==> config.mk <==
export PLATFORM = asap7
export DESIGN_NAME = fractal_view_ctrl
export DESIGN_NICKNAME = d
export VERILOG_FILES = /design/src/rtl/fractal_view_ctrl.sv
export SDC_FILE = /design/constraint.sdc
export NUM_CORES = 1
export LEC_CHECK = 0
export BUFFER_PORTS_ARGS = -buffer_cell BUFx2_ASAP7_75t_R
export CAP_MARGIN = 25
export CORE_MARGIN = 1
export CORE_UTILIZATION = 60
export CORNER = TC
export DETAILED_ROUTE_END_ITERATION = 7
export PLACE_DENSITY = 0.86
export SYNTH_ARGS = -nofsm -noshare
export SYNTH_HDL_FRONTEND = slang
export SYNTH_SLANG_ARGS = --single-unit
==> constraint.sdc <==
# times in ps, capacitances in fF
create_clock -name Clk_100M -period 1940 [get_ports Clk_100M]
set_input_delay 97 -clock Clk_100M [delete_from_list [all_inputs] [get_ports Clk_100M]]
set_output_delay 97 -clock Clk_100M [all_outputs]
set_load 0.5 [all_outputs]
==> src/rtl/fractal_view_ctrl.sv <==
// View-window owner and render sequencer for the fractal engine: applies pan/zoom/home
// commands about the frame centre, then restarts the engine and waits for frame done.
module fractal_view_ctrl #(
  parameter logic signed [15:0] START_X0  = 16'shE000,
  parameter logic signed [15:0] START_Y0  = 16'shE000,
  parameter logic        [15:0] STEP_X0   = 16'd25,
  parameter logic        [15:0] STEP_Y0   = 16'd34,
  parameter int                 HALF_W    = 320,
  parameter int                 HALF_H    = 240,
  parameter int                 PAN_SHIFT = 5,
  parameter logic        [15:0] STEP_MIN  = 16'd1,
  parameter logic        [15:0] STEP_MAX  = 16'd2048,
  parameter int                 RST_CYC   = 4,
  parameter logic        [23:0] WAIT_MAX  = 24'hFFFFFF
) (
  input  logic               Clk_100M,
  input  logic               reset,
  input  logic               cmd_valid,
  input  logic [2:0]         cmd,
  output logic               cmd_ready,
  input  logic               frame_done,
  output logic               frac_reset,
  output logic signed [15:0] startX,
  output logic signed [15:0] startY,
  output logic        [15:0] stepX,
  output logic        [15:0] stepY,
  output logic               busy,
  output logic signed [3:0]  zoom_level,
  output logic               timeout
);

  typedef enum logic [1:0] {IDLE, APPLY, LAUNCH, WAIT} state_t;

  typedef enum logic [2:0] {
    CMD_NOP, CMD_LEFT, CMD_RIGHT, CMD_UP, CMD_DOWN, CMD_ZOOM_IN, CMD_ZOOM_OUT, CMD_HOME
  } cmd_t;

  localparam logic [7:0]  RST_LAST  = 8'(RST_CYC - 1);
  localparam logic [23:0] WAIT_LAST = WAIT_MAX - 24'd1;

  state_t state_q, state_d;
  cmd_t   cmd_q;
  logic [7:0]  rstCnt_q, rstCnt_d;
  logic [23:0] waitCnt_q, waitCnt_d;
  logic timeout_q, timeout_d;
  logic cmdReady_q, busy_q, fracReset_q;
  logic fdPrev_q;
  logic accept, commit;

  logic signed [15:0] startX_q, startY_q, startX_n, startY_n;
  logic        [15:0] stepX_q, stepY_q, stepX_n, stepY_n;
  logic signed [3:0]  zoom_q, zoom_n;
  logic forceRender, changed, zoomInOk, zoomOutOk;

  logic signed [31:0] startXw, startYw, stepXw, stepYw, halfXw, halfYw, panXw, panYw;

  function automatic logic signed [15:0] sat16(input logic signed [31:0] v);
    if (v > 32'sd32767)       return 16'sh7FFF;
    else if (v < -32'sd32768) return 16'sh8000;
    else                      return v[15:0];
  endfunction

  assign startXw = 32'(startX_q);
  assign startYw = 32'(startY_q);
  assign stepXw  = $signed({16'd0, stepX_q});
  assign stepYw  = $signed({16'd0, stepY_q});
  assign halfXw  = $signed({17'd0, stepX_q[15:1]});
  assign halfYw  = $signed({17'd0, stepY_q[15:1]});
  assign panXw   = stepXw <<< PAN_SHIFT;
  assign panYw   = stepYw <<< PAN_SHIFT;

  // Zoom moves both axes together, so both steps must have room and the level must not wrap.
  assign zoomInOk  = ({1'b0, stepX_q} >= {STEP_MIN, 1'b0}) &&
                     ({1'b0, stepY_q} >= {STEP_MIN, 1'b0}) && (zoom_q != 4'sd7);
  assign zoomOutOk = (stepX_q <= (STEP_MAX >> 1)) && (stepY_q <= (STEP_MAX >> 1)) &&
                     (zoom_q != 4'sb1000);

  always_comb begin
    startX_n    = startX_q;
    startY_n    = startY_q;
    stepX_n     = stepX_q;
    stepY_n     = stepY_q;
    zoom_n      = zoom_q;
    forceRender = 1'b0;
    case (cmd_q)
      CMD_LEFT:  startX_n = sat16(startXw - panXw);
      CMD_RIGHT: startX_n = sat16(startXw + panXw);
      CMD_UP:    startY_n = sat16(startYw - panYw);
      CMD_DOWN:  startY_n = sat16(startYw + panYw);
      CMD_ZOOM_IN: begin
        if (zoomInOk) begin
          stepX_n  = stepX_q >> 1;
          stepY_n  = stepY_q >> 1;
          startX_n = sat16(startXw + halfXw * HALF_W);
          startY_n = sat16(startYw + halfYw * HALF_H);
          zoom_n   = zoom_q + 4'sd1;
        end
      end
      CMD_ZOOM_OUT: begin
        if (zoomOutOk) begin
          stepX_n  = stepX_q << 1;
          stepY_n  = stepY_q << 1;
          startX_n = sat16(startXw - stepXw * HALF_W);
          startY_n = sat16(startYw - stepYw * HALF_H);
          zoom_n   = zoom_q - 4'sd1;
        end
      end
      CMD_HOME: begin
        startX_n    = START_X0;
        startY_n    = START_Y0;
        stepX_n     = STEP_X0;
        stepY_n     = STEP_Y0;
        zoom_n      = 4'sd0;
        forceRender = 1'b1;
      end
      default: ;
    endcase
    changed = forceRender || (startX_n != startX_q) || (startY_n != startY_q) ||
              (stepX_n != stepX_q) || (stepY_n != stepY_q) || (zoom_n != zoom_q);
  end

  // A frame-done already high when WAIT is entered must not count, hence the edge detect.
  always_comb begin
    state_d   = state_q;
    rstCnt_d  = rstCnt_q;
    waitCnt_d = waitCnt_q;
    timeout_d = timeout_q;
    accept    = 1'b0;
    commit    = 1'b0;
    case (state_q)
      IDLE: begin
        if (cmd_valid && cmdReady_q) begin
          accept  = 1'b1;
          state_d = APPLY;
        end
      end
      APPLY: begin
        if (changed) begin
          commit   = 1'b1;
          rstCnt_d = 8'd0;
          state_d  = LAUNCH;
        end else begin
          state_d = IDLE;
        end
      end
      LAUNCH: begin
        if (rstCnt_q == RST_LAST) begin
          rstCnt_d  = 8'd0;
          waitCnt_d = 24'd0;
          state_d   = WAIT;
        end else begin
          rstCnt_d = rstCnt_q + 8'd1;
        end
      end
      WAIT: begin
        if (frame_done && !fdPrev_q) begin
          state_d = IDLE;
        end else if (waitCnt_q == WAIT_LAST) begin
          timeout_d = 1'b1;
          state_d   = IDLE;
        end else begin
          waitCnt_d = waitCnt_q + 24'd1;
        end
      end
      default: state_d = LAUNCH;
    endcase
  end

  always_ff @(posedge Clk_100M) begin
    fdPrev_q <= frame_done;
  end

  // Handshake outputs are registered from the next state so they line up with state_q.
  always_ff @(posedge Clk_100M) begin
    if (reset) begin
      state_q     <= LAUNCH;
      cmd_q       <= CMD_NOP;
      rstCnt_q    <= 8'd0;
      waitCnt_q   <= 24'd0;
      timeout_q   <= 1'b0;
      cmdReady_q  <= 1'b0;
      busy_q      <= 1'b0;
      fracReset_q <= 1'b1;
      startX_q    <= START_X0;
      startY_q    <= START_Y0;
      stepX_q     <= STEP_X0;
      stepY_q     <= STEP_Y0;
      zoom_q      <= 4'sd0;
    end else begin
      state_q     <= state_d;
      rstCnt_q    <= rstCnt_d;
      waitCnt_q   <= waitCnt_d;
      timeout_q   <= timeout_d;
      cmdReady_q  <= (state_d == IDLE);
      busy_q      <= (state_d == LAUNCH) || (state_d == WAIT);
      fracReset_q <= (state_d == LAUNCH);
      if (accept) begin
        cmd_q <= cmd_t'(cmd);
      end
      if (commit) begin
        startX_q <= startX_n;
        startY_q <= startY_n;
        stepX_q  <= stepX_n;
        stepY_q  <= stepY_n;
        zoom_q   <= zoom_n;
      end
    end
  end

  assign cmd_ready  = cmdReady_q;
  assign busy       = busy_q;
  assign frac_reset = fracReset_q;
  assign timeout    = timeout_q;
  assign startX     = startX_q;
  assign startY     = startY_q;
  assign stepX      = stepX_q;
  assign stepY      = stepY_q;
  assign zoom_level = zoom_q;

endmodule

==> asap7_excerpts/config.mk <==
# Excerpt of asap7/config.mk
# The design's config.mk overrides what is set with ?=.
export DONT_USE_CELLS          = *x1p*_ASAP7* *xp*_ASAP7*
export DONT_USE_CELLS          += SDF* ICG*
export IO_PLACER_H             ?= M4
export IO_PLACER_V             ?= M5
export MIN_ROUTING_LAYER       ?= M2
export MIN_CLK_ROUTING_LAYER   ?= M4
export MAX_ROUTING_LAYER       ?= M7
==> asap7_excerpts/tech.lef <==
# Excerpt of asap7/lef/asap7_tech_1x_201209.lef
LAYER M1
  TYPE ROUTING ;
  DIRECTION VERTICAL ;
  PITCH 0.036 ;
  WIDTH 0.018 ;
END M1
LAYER M2
  TYPE ROUTING ;
  DIRECTION HORIZONTAL ;
  WIDTH 0.018 ;
  PITCH 0.045 0.036 ;
END M2
LAYER M3
  TYPE ROUTING ;
  DIRECTION VERTICAL ;
  PITCH 0.036 ;
  WIDTH 0.018 ;
END M3
LAYER M4
  TYPE ROUTING ;
  DIRECTION HORIZONTAL ;
  PITCH 0.048 ;
  WIDTH 0.024 ;
END M4
LAYER M5
  TYPE ROUTING ;
  DIRECTION VERTICAL ;
  PITCH 0.048 ;
  WIDTH 0.024 ;
END M5
LAYER M6
  TYPE ROUTING ;
  DIRECTION HORIZONTAL ;
  PITCH 0.064 ;
  WIDTH 0.032 ;
END M6
LAYER M7
  TYPE ROUTING ;
  DIRECTION VERTICAL ;
  PITCH 0.064 ;
  WIDTH 0.032 ;
  TYPE ROUTING ;
  DIRECTION VERTICAL ;
END M7
# Excerpt of asap7/lef/asap7sc7p5t_28_R_1x_220121a.lef
SITE asap7sc7p5t
  CLASS CORE ;
  SIZE 0.054 BY 0.270 ;
END asap7sc7p5t
==> asap7_excerpts/setRC.tcl <==
# Excerpt of asap7/setRC.tcl
# Resistance in kohm and capacitance in fF, per um of wire. Final timing uses extracted values instead.
set_layer_rc -layer M2 -resistance 4.62311E-02 -capacitance 1.84542E-01
set_layer_rc -layer M3 -resistance 3.63251E-02 -capacitance 1.53955E-01
set_layer_rc -layer M4 -resistance 2.03083E-02 -capacitance 1.89434E-01
set_layer_rc -layer M5 -resistance 1.93005E-02 -capacitance 1.71593E-01
set_layer_rc -layer M6 -resistance 1.18619E-02 -capacitance 1.76146E-01
set_layer_rc -layer M7 -resistance 1.25311E-02 -capacitance 1.47030E-01
set_wire_rc -signal -resistance 3.23151E-02 -capacitance 1.73323E-01
set_wire_rc -clock -resistance 5.13971E-02 -capacitance 1.44549E-01
==> asap7_excerpts/cells.lib <==
/* Excerpt of the cell library that the flow read, with its values unchanged. Cells: for some kinds
   of gate, the type with the most instances after synthesis. It also covers part of the worst setup
   path after synthesis. Delay tables are given for some arcs of that path. Where several tables fit
   an arc's edges, the slowest sets its delay; tables that set no delay on this path are left out.
   Units and nominal conditions, the same in each file, are given once. Everything else is left out.
   */
/* asap7/lib/NLDM/asap7sc7p5t_AO_RVT_TT_nldm_211120.lib.gz */
library (asap7sc7p5t_AO_RVT_TT_nldm_211120) {
  delay_model : table_lookup;
  capacitive_load_unit (1,ff);
  leakage_power_unit : "1pW";
  time_unit : "1ps";
  voltage_unit : "1V";
  nom_temperature : 25;
  nom_voltage : 0.7;
  operating_conditions (PVT_0P7V_25C) {
    process : 1;
    temperature : 25;
    voltage : 0.7;
  }
  cell (AO21x1_ASAP7_75t_R) {
    area : 0.08748;
    leakage_power () {
      value : 121.333;
    }
    pin (Y) {
      direction : output;
      function : "(A1 * A2) + (B)";
    }
    pin (A1) {
      direction : input;
      capacitance : 0.556025;
      rise_capacitance : 0.556025;
      fall_capacitance : 0.547479;
    }
    pin (A2) {
      direction : input;
      capacitance : 0.57002;
      rise_capacitance : 0.57002;
      fall_capacitance : 0.56961;
    }
    pin (B) {
      direction : input;
      capacitance : 0.570737;
      rise_capacitance : 0.56451;
      fall_capacitance : 0.570737;
    }
  }
}
/* asap7/lib/NLDM/asap7sc7p5t_INVBUF_RVT_TT_nldm_220122.lib.gz */
library (asap7sc7p5t_INVBUF_RVT_TT_nldm_211120) {
  lu_table_template (delay_template_7x7_x1) {
    variable_1 : input_net_transition;
    variable_2 : total_output_net_capacitance;
  }
  cell (BUFx2_ASAP7_75t_R) {
    area : 0.0729;
    leakage_power () {
      value : 136.426;
    }
    pin (Y) {
      direction : output;
      function : "A";
      timing () {
        related_pin : "A";
        timing_sense : positive_unate;
        timing_type : combinational;
        cell_fall (delay_template_7x7_x1) {
          index_1 ("5, 10, 20, 40, 80, 160, 320");
          index_2 ("1.44, 2.88, 5.76, 11.52, 23.04, 46.08, 92.16");
          values ( \
            "18.469, 21.5177, 26.7805, 36.4587, 55.2937, 92.8053, 167.651", \
            "20.1543, 23.2247, 28.4881, 38.1668, 57.0363, 94.5265, 169.396", \
            "23.8343, 26.8191, 32.0155, 41.7962, 60.6564, 98.2173, 173.081", \
            "30.2713, 33.4216, 38.7057, 48.4234, 67.1997, 104.667, 179.54", \
            "39.1506, 42.5447, 48.1008, 57.9234, 76.8625, 114.324, 189.127", \
            "51.4428, 55.2048, 61.1634, 71.2342, 90.1515, 127.804, 202.553", \
            "67.8243, 72.1925, 78.8022, 89.4095, 108.375, 145.638, 220.33" \
          );
        }
      }
    }
    pin (A) {
      direction : input;
      capacitance : 0.534279;
      rise_capacitance : 0.534279;
      fall_capacitance : 0.53423;
    }
  }
  cell (INVx1_ASAP7_75t_R) {
    area : 0.04374;
    leakage_power () {
      value : 51.1588;
    }
    pin (Y) {
      direction : output;
      function : "!A";
    }
    pin (A) {
      direction : input;
      capacitance : 0.619928;
      rise_capacitance : 0.619928;
      fall_capacitance : 0.619647;
    }
  }
}
/* asap7/lib/NLDM/asap7sc7p5t_OA_RVT_TT_nldm_211120.lib.gz */
library (asap7sc7p5t_OA_RVT_TT_nldm_211120) {
  lu_table_template (delay_template_7x7_x1) {
    variable_1 : input_net_transition;
    variable_2 : total_output_net_capacitance;
  }
  cell (OA22x2_ASAP7_75t_R) {
    area : 0.1458;
    pin (Y) {
      direction : output;
      function : "(A1 * B1) + (A1 * B2) + (A2 * B1) + (A2 * B2)";
      timing () {
        related_pin : "A2";
        timing_sense : positive_unate;
        timing_type : combinational;
        when : "(!A1 * B1 * !B2)";
        cell_rise (delay_template_7x7_x1) {
          index_1 ("5, 10, 20, 40, 80, 160, 320");
          index_2 ("1.44, 2.88, 5.76, 11.52, 23.04, 46.08, 92.16");
          values ( \
            "21.5104, 25.1946, 31.5723, 43.3369, 66.2522, 111.816, 202.794", \
            "23.1449, 26.7919, 33.1715, 44.9484, 67.8226, 113.386, 204.37", \
            "26.2192, 29.8664, 36.2173, 47.9956, 70.9249, 116.486, 207.471", \
            "31.7902, 35.4955, 41.917, 53.6861, 76.6299, 122.221, 213.212", \
            "39.3776, 43.1541, 49.6115, 61.54, 84.6031, 130.215, 221.166", \
            "49.5708, 53.6095, 60.2126, 72.0889, 95.1132, 141.083, 231.927", \
            "62.64, 67.2292, 74.1084, 85.8995, 109.002, 154.802, 246.02" \
          );
        }
      }
    }
    pin (A1) {
      direction : input;
      capacitance : 0.547235;
      rise_capacitance : 0.540577;
      fall_capacitance : 0.547235;
    }
    pin (A2) {
      direction : input;
      capacitance : 0.585863;
      rise_capacitance : 0.585863;
      fall_capacitance : 0.585277;
    }
    pin (B1) {
      direction : input;
      capacitance : 0.500152;
      rise_capacitance : 0.500072;
      fall_capacitance : 0.500152;
    }
    pin (B2) {
      direction : input;
      capacitance : 0.554659;
      rise_capacitance : 0.554659;
      fall_capacitance : 0.547861;
    }
  }
}
/* asap7/lib/NLDM/asap7sc7p5t_SEQ_RVT_TT_nldm_220123.lib */
library (asap7sc7p5t_SEQ_RVT_TT_nldm_220123) {
  lu_table_template (delay_template_7x7) {
    variable_1 : input_net_transition;
    variable_2 : total_output_net_capacitance;
  }
  cell (DFFHQNx1_ASAP7_75t_R) {
    area : 0.2916;
    pin (QN) {
      direction : output;
      function : "IQN";
      timing () {
        related_pin : "CLK";
        timing_sense : non_unate;
        timing_type : rising_edge;
        cell_fall (delay_template_7x7) {
          index_1 ("5, 10, 20, 40, 80, 160, 320");
          index_2 ("0.72, 1.44, 2.88, 5.76, 11.52, 23.04, 46.08");
          values ( \
            "45.3965, 50.6291, 58.9449, 71.3712, 92.0028, 130.155, 205.035", \
            "47.1353, 52.3665, 60.6831, 73.1098, 93.7363, 131.906, 206.78", \
            "50.4067, 55.6394, 63.9543, 76.3841, 97.0178, 135.181, 210.049", \
            "56.0443, 61.2689, 69.5821, 82.014, 102.663, 140.816, 215.688", \
            "63.7522, 69.0054, 77.3232, 89.7627, 110.403, 148.556, 223.446", \
            "74.2208, 79.4393, 87.7537, 100.194, 120.85, 159.017, 233.905", \
            "88.24, 93.4425, 101.744, 114.199, 134.848, 173.039, 247.907" \
          );
        }
      }
    }
    pin (CLK) {
      direction : input;
      capacitance : 0.474736;
      rise_capacitance : 0.474467;
      fall_capacitance : 0.474736;
    }
    pin (D) {
      direction : input;
      capacitance : 0.558822;
      rise_capacitance : 0.558822;
      fall_capacitance : 0.555706;
    }
    ff (IQN,IQNN) {
      clocked_on : "CLK";
      next_state : "!D";
    }
  }
}
/* asap7/lib/NLDM/asap7sc7p5t_SIMPLE_RVT_TT_nldm_211120.lib.gz */
library (asap7sc7p5t_SIMPLE_RVT_TT_nldm_211120) {
  cell (NAND2x1_ASAP7_75t_R) {
    area : 0.08748;
    leakage_power () {
      value : 91.2355;
    }
    pin (Y) {
      direction : output;
      function : "(!A) + (!B)";
    }
    pin (A) {
      direction : input;
      capacitance : 0.990183;
      rise_capacitance : 0.990183;
      fall_capacitance : 0.953971;
    }
    pin (B) {
      direction : input;
      capacitance : 0.990331;
      rise_capacitance : 0.988843;
      fall_capacitance : 0.990331;
    }
  }
  cell (XNOR2x2_ASAP7_75t_R) {
    area : 0.16038;
    leakage_power () {
      value : 236.537;
    }
    pin (Y) {
      direction : output;
      function : "(A * B) + (!A * !B)";
    }
    pin (A) {
      direction : input;
      capacitance : 0.972655;
      rise_capacitance : 0.968393;
      fall_capacitance : 0.972655;
    }
    pin (B) {
      direction : input;
      capacitance : 0.940348;
      rise_capacitance : 0.940348;
      fall_capacitance : 0.83577;
    }
  }
}
# After elaboration in Yosys (flattened, before gate mapping)
# Cells that the tools add are included.
# W data, S select, Z words.
# word_totals
inputBits	7
output_inout_bits	72
regBits	110
elab_cells	145
# classes
n_mul	4
n_eq_ne	25
n_reduce_logical	20
n_addsub	12
mux	49
n_bitwise	1
magnitude_cmp	20
# op_table
cell	n
$mux W16	24
$pmux W16 S5	2
$pmux W16 S3	2
$gt A23 B16 Y1 const B	4
$lt A23 B16 Y1 const B	4
$mux W24	3
$ne A16 B16 Y1	4
$gt A26 B16 Y1 const B	2
$lt A26 B16 Y1 const B	2
$pmux W24 S2	1
$add A16 B22 Y23	2
$sub A16 B22 Y23	2
$ge A16 B2 Y1 const B	2
$le A16 B11 Y1 const B	2
$gt A27 B16 Y1 const B	1
$lt A27 B16 Y1 const B	1
$sub A16 B26 Y27	1
$add A16 B25 Y26	1
$sub A16 B25 Y26	1
$add A16 B24 Y25	1
$gt A25 B16 Y1 const B	1
$lt A25 B16 Y1 const B	1
$add A24 B1 Y24 const B	1
$eq A24 B24 Y1 const B	1
32 further kinds	65

# Depth between registers and ports, before layout
# logic_depth
word_depth	17
ltp_mapped	35
depth_no_buf	30

# Worst setup path after synthesis
# OpenSTA, ideal clock, no wires.
# synth_path
kind	register -> register
start	register stepY_q[4] (netlist: stepY[4])
end	register startX_q[14] (netlist: startX[14])
setup_ps	19.0
synth_period_minus_slack_ps	1283.7
required_time_ps	1921.0
path_stages_with_launch	34
t_arrival_ps	1264.7
setup_slack_ps	656.3
cell_sequence	DFFHQNx1 > BUFx2 > INVx1 > FAx1 > INVx1 > FAx1 > INVx1 > BUFx2 > AOI221x1 > NAND2x1 > AND2x2 > XNOR2x2 > FAx1 > FAx1 > OR3x1 > AO21x1 > OA211x2 > AO221x1 > AO211x2 > AO22x1 > XNOR2x2 > AND4x1 > AND5x1 > AO21x1 > BUFx3 > AO21x1 > NOR3x1 > OR5x1 > OR3x1 > OR5x1 > OA31x2 > BUFx6f > NAND2x1 > OA22x2
# synth_via
elab_chain_len	14
elab_cells_between_ends	55
classes_between	4 x add/sub; 2 x mul; 10 x order compare; 5 x eq/ne; 25 x mux; 9 x reduce/logical
# synth_lines
element	line_no	rtl
start: declaration	51	logic [15:0] stepX_q, stepY_q, stepX_n, stepY_n;
start signal: assignment	204	stepY_q <= stepY_n;
$mul A16 B4 Y20 or $mul A15 B4 Y19 (tied branches)	104, 95	
$sub A16 B25 Y26 or $add A16 B24 Y25 (tied branches)	104, 95	
$lt A26 B16 Y1 or $lt A25 B16 Y1 (tied branches)	59	else if (v < -32'sd32768) return 16'sh8000;
$mux W16	59	
$mux W16	58	if (v > 32'sd32767) return 16'sh7FFF;
$mux W16, on equally long branches	100, 91	
$pmux W16 S5	85	case (cmd_q)
$ne A16 B16 Y1	118	changed = forceRender || (startX_n != startX_q) || (startY_n != startY_q) ||
$logic_or A1 B1 Y1 (2 in series)	118	
$logic_or A1 B1 Y1 (2 in series)	119	(stepX_n != stepX_q) || (stepY_n != stepY_q) || (zoom_n != zoom_q);
$mux W1	138	if (changed) begin
$mux W1	130	case (state_q)
end signal: assignment	201	startX_q <= startX_n;
end: declaration	50	logic signed [15:0] startX_q, startY_q, startX_n, startY_n;
# Several ways; a longest one is shown, not always the timed one.
# A chain may end at the register's enable or synchronous reset.

# Final worst setup path
# layout_path
start	register stepY_q[2] (netlist: stepY[2])
end	register zoom_q[0] (netlist: zoom_level[0])
# layout_via
elab_chain_len	14
elab_cells_between_ends	55
classes_between	4 x add/sub; 2 x mul; 10 x order compare; 5 x eq/ne; 25 x mux; 9 x reduce/logical
# layout_lines
element	line_no	rtl
$mul A16 B4 Y20 or $mul A15 B4 Y19 (tied branches)	104, 95	
$sub A16 B25 Y26 or $add A16 B24 Y25 (tied branches)	104, 95	
$lt A26 B16 Y1 or $lt A25 B16 Y1 (tied branches)	59	
$mux W16	59	
$mux W16	58	
$mux W16, on equally long branches	100, 91	
$pmux W16 S5	85	
$ne A16 B16 Y1	118	
$logic_or A1 B1 Y1 (2 in series)	118	
$logic_or A1 B1 Y1 (2 in series)	119	
$mux W1	138	
$mux W1	130	
end signal: assignment	205	zoom_q <= zoom_n;
end: declaration	52	logic signed [3:0] zoom_q, zoom_n;
# Several ways; a longest one is shown, not always the timed one.

# Cells and area after synthesis, for the excerpt's cell types
# synth_cell_usage
lib_cell	n	total_area_um2
AO21x1	224	19.596
XNOR2x2	194	31.114
NAND2x1	185	16.184
INVx1	185	8.092
BUFx2	162	11.810
DFFHQNx1	110	32.076
OA22x2	17	2.479
types not in the excerpt (42)	1725	202.210
total	2802	323.559

# Cell delays on the worst setup path before layout
# OpenSTA, ideal clock, no wires.
# synth_path_start
kind	register -> register
launch_clk_at_ps	0.0
# synth_arcs
lib_cell	pins	edges	input_slew_ps	fanout	output_load_fF	cell_delay_ps
DFFHQNx1	CLK -> QN	rise -> fall	0.0	3	2.87	57.1
BUFx2	A -> Y	fall -> fall	34.9	10	7.11	39.3
INVx1	A -> Y	fall -> rise	28.5	12	13.12	64.5
FAx1	CI -> SN	rise -> fall	116.8	1	0.62	61.4
INVx1	A -> Y	fall -> rise	42.0	1	1.49	21.3
FAx1	CI -> SN	rise -> fall	24.3	5	3.04	86.5
INVx1	A -> Y	fall -> rise	75.6	3	1.47	27.5
BUFx2	A -> Y	rise -> rise	31.9	10	6.61	36.6
AOI221x1	B2 -> Y	rise -> fall	32.8	2	1.34	22.9
NAND2x1	A -> Y	fall -> rise	33.1	10	6.22	42.9
AND2x2	B -> Y	rise -> rise	63.2	2	1.93	34.4
XNOR2x2	A -> Y	rise -> fall	15.4	1	2.00	38.5
(+10 left out)	--	--	--	--	--	--
AND5x1	B -> Y	rise -> rise	12.5	4	2.28	44.7
AO21x1	A2 -> Y	rise -> rise	29.8	1	0.63	22.8
BUFx3	A -> Y	rise -> rise	10.8	10	6.97	25.6
AO21x1	A1 -> Y	rise -> rise	24.5	2	1.58	24.6
NOR3x1	C -> Y	rise -> fall	18.4	1	0.47	15.4
OR5x1	C -> Y	fall -> fall	18.2	2	1.90	52.7
OR3x1	A -> Y	fall -> fall	24.8	1	0.52	29.9
OR5x1	A -> Y	fall -> fall	10.8	1	0.88	38.8
OA31x2	A1 -> Y	fall -> fall	17.4	6	4.87	34.6
BUFx6f	A -> Y	fall -> fall	24.6	10	7.32	25.9
NAND2x1	B -> Y	fall -> rise	13.3	4	3.35	22.1
OA22x2	A2 -> Y	rise -> rise	39.1	1	0.56	29.3
# synth_path_end
t_arrival_ps	1264.7
required_time_ps	1921.0
setup_slack_ps	656.3

==> results list <==
- After clock tree synthesis, the flow added hold-fix buffers numbering 0.
- The later pin in the worst-skew pair is clocked with a latency of 61 ps.
- WP data arrival: 1708 ps
- Post-synthesis area per instance: 0.115 um2
- After layout, the minimum clock period comes to 1661 ps.
- Number of search-and-repair iterations in the first detailed-routing pass: 5
- In the routed design, unresolved DRC markers number 0.
* Final Core Density: 60.9%
- In this run the worst hold path is classified as input pin to flip-flop.
- Avg Vias per Cell: 9.80
- The largest single stage delay on the critical path is 135 ps.
- Final worst-path cycle share: 85.6%
* Nature of the critical path endpoint: flip-flop
- OpenSTA, run right after detailed placement, puts the worst setup slack at 318 ps.
* Core box area: 532 um2
- For this block, the initial DRC count from the detailed router was 860.
* Run status: finished, final reports clean
* Finished Cell Area: 324 um2
- Reg2reg setup slack: 279 ps
* Layout fillers: 2,624
- PostCTS Resize Cnt: 0
- Detailed placement ended at an HPWL of 6.44 mm.
- Setup repair after global routing missed its margin: no
- The total count of hold-check failures in the final report is 0.
- Top cell by count, worst path: INVx1
- Root Buffer: BUFx8
- Worst-case clock skew: 6.15 ps
- Routability cong.: 0.668
- Critical path's slowest cell: FAx1
- The number of cells on the worst reg-to-reg path is 31.
- IO buf count: 78
- Across all setup checks in the final design, the least slack found is 279 ps.
* H-tree levels: 3
* Syn Nets: 2,865
- Setup bufs post-CTS: 0
- In this run the critical register-to-register path is captured at zoom_level[0].
* Aggregate routed wire length: 8.53 mm
- Area taken by multi-input logic gates: 268 um2
- At the worst endpoint, the required time is 1987 ps.
- Worst setup path start: stepY[2]
- In this run the cell area measured after placement is 320 um2.
* Critical Path Stages: 31
* Leakage power figure: 383 nW
- Relative to the synthesized area, the layout overhead comes to 0.104%.
* Fraction of synthesis flops using an asynchronous set or reset pin: 0%
* Capturing element of the worst setup path: zoom_level[0]
- The first global-routing pass estimated 12.8 mm of wire.
* Nets: 2,773
- During I/O placement, the number of pins put on the boundary was 79.
* Number of clock sinks: 110
* Kind of launch point of the worst setup path: flip-flop
* Remaining global-route overflow: 0
- Via count of the first global-routing pass: 24.4k
- Based on the critical path, the design can be clocked at up to 0.602 GHz.
* Setup violation total in the final timing report: 0
- Sequential cell area: 32.1 um2
* Seq/Total Area, Yosys: 9.91%
* Distinct cell type count after synthesis: 49
- Number of standard cells after synthesis: 2,802
* Die X: 25.2 um
- The count of nets left with antenna violations once routing finished came out at 0.
- Setup total negative slack on the finished layout was measured at 0 ps.
- At the pin with the least slew margin, the transition time is 288 ps.
- The floorplan has 85 rows.
* CP max FO: 33
- Synthesis Warnings: 1
- Max-cap violations: 0
* Routed WL per cell: 2.96 um
* Share of cells above drive strength 1: 37.1%
- Antenna Cells: 0
* Initial core utilization: 60.9%
* Post-Syn Area: 324 um2
- In this run the deepest clock path goes through 2 buffers.
- The detailed router placed 28.3k vias in this run.
- Headroom to the max-slew limit: 10.1%
* Y dimension of the die: 25.2 um
* Launch point of the worst reg-to-reg path: stepY[2]
- Maximum number of pins on one net before global-route repair: 68
* Floorplan die area: 636 um2
- The critical path in this run is classified as flip-flop to flip-flop.
- Flops & latches, synth: 110
- The number of slew-limit violations in the final report came to 0.
* Total routing usage reported by global routing: 15.3%
- Min Hold Slack: 39.0 ps
- TritonCTS built the clock tree.
- After clock tree synthesis, the clock-pin slew on the worst setup and hold paths is 25 ps.
- Top_reg_cell synth: DFFHQNx1
* Critical path's top delay family: simple AND/OR/NAND/NOR gates
- P per Cell Area: 376 mW/mm2
- Total clock buffers created by CTS: 9
- Buffers and inverters on the worst path: 5
* Largest voltage drop on the vdd net: 0.000448 V
[cells in the final DEF (no fill, tap or decap), drive strengths merged, types with 3 or more instances in the layout]
master / n
NOR3: 24
OAI22: 10
XOR2: 71
AOI22: 16
AND5: 27
OR4: 80
AND3: 149
INV: 195
AND4: 63
AO21: 224
OR3: 140
OA22: 17
BUF: 102
OA21: 112
AO22: 17
OA31: 26
OR5: 31
XNOR2: 200
OAI21: 66
AO32: 69
OA222: 8
MAJ: 45
AO211: 21
CKINVDC: 4
OA33: 5
OR2: 101
AOI221: 14
FA: 56
AND2: 148
NAND2: 186
AO31: 21
AO33: 3
DFFHQN: 110
OA221: 5
AOI211: 24
NAND3: 13
AO221: 40
OA211: 108
AOI21: 60
NOR2: 102
[worst min-delay path by stage]
stage | from | end | cells after the start
2_1_floorplan | startY[1] | startY[1] | 1
3_3_place_gp | startY[1] | startY[1] | 1
3_5_place_dp | startY[1] | startY[1] | 1
4_1_cts | frame_done | fdPrev_q | 1
5_1_grt | frame_done | fdPrev_q | 1
6_report | frame_done | fdPrev_q | 1
[metrics by stage]
stage	std cells	power, W
finish	2885	0.000122
CTS	2885	0.000121
detailed placement	2869	0.0000751
global route	2885	0.000124
floorplan	2802	0.0000746
global placement	2869	0.0000750
[cells in the mapped netlist, types with 6 or more instances]
library cell	number	share of area, %
OR2x2	101	2.7
INVx2	7	0.13
INVx1	185	2.5
NOR3x1	24	1.2
AND2x2	147	4.0
DFFHQNx1	110	9.9
OA222x2	8	0.43
XOR2x2	71	3.5
OA21x2	112	3.5
MAJx2	45	1.8
NAND2x1	185	5.0
AO221x1	40	1.8
AO32x1	69	2.5
AO21x1	224	6.1
OAI21x1	66	2.4
OR4x1	80	2.5
AND5x1	27	0.97
AOI22x1	16	0.72
OAI22x1	10	0.45
OA22x2	17	0.77
NAND3x1	13	0.64
XNOR2x1	6	0.32
OR5x1	31	1.1
AOI221x1	14	0.88
AO211x2	21	1.5
AND3x1	148	4.0
OA31x2	26	1.8
AO31x2	21	1.5
OA211x2	108	3.9
FAx1	56	3.5
AOI211x1	24	1.3
BUFx3	25	0.68
NOR2x1	102	2.8
XNOR2x2	194	9.6
AO22x1	17	0.69
OR3x1	140	3.8
BUFx2	162	3.6
AOI21x1	60	2.2
AND4x1	63	2.0
[sequential cells by signal, indices dropped and copies added (netlist names)]
signal,cells
state_q,2
stepX,16
startX,16
startY,16
cmd_ready,1
busy,1
cmd_q,3
frac_reset,1
zoom_level,4
fdPrev_q,1
waitCnt_q,24
rstCnt_q,8
timeout,1
stepY,16
[power breakdown]
group / total [W] / switching, W / internal [W]
sequential: 0.0000678 / 0.000000586 / 0.0000672
clock: 0.0000495 / 0.0000286 / 0.0000208
combinational: 0.00000450 / 0.00000278 / 0.00000136
[metal layers]
| layer | vias up | wire length [um] | global-route usage (%) |
|---|---|---|---|
| M7 | - | 0 | 0 |
| M6 | 0 | 6 | 0 |
| M5 | 12 | 233 | 2.62 |
| M4 | 273 | 1490 | 4.26 |
| M3 | 2965 | 4160 | 31.2 |
| M2 | 15000 | 2640 | 35.7 |
| M1 | 9989 | - | - |
[kinds of logic after synthesis]
family,synth area share [%]
AND/OR/NAND/NOR,30.8
AO/OA/AOI/OAI,33.2
buffers and inverters,7.29
XOR/XNOR,13.5
flip-flops,9.91
adder cells (fa/ha/maj),5.36
[cell type report]
| cell class | instances | area share, % |
|---|---|---|
| Clock buffer | 10 | 0.549 |
| Clock inverter | 6 | 0.513 |
| Inverter | 193 | 2.65 |
| Multi-Input combinational cell | 2304 | 82.7 |
| Sequential cell | 110 | 9.91 |
| Tap cell | 170 | 1.53 |
| Timing Repair Buffer | 92 | 2.13 |
No activity file was read; power rests on OpenSTA's default activity.
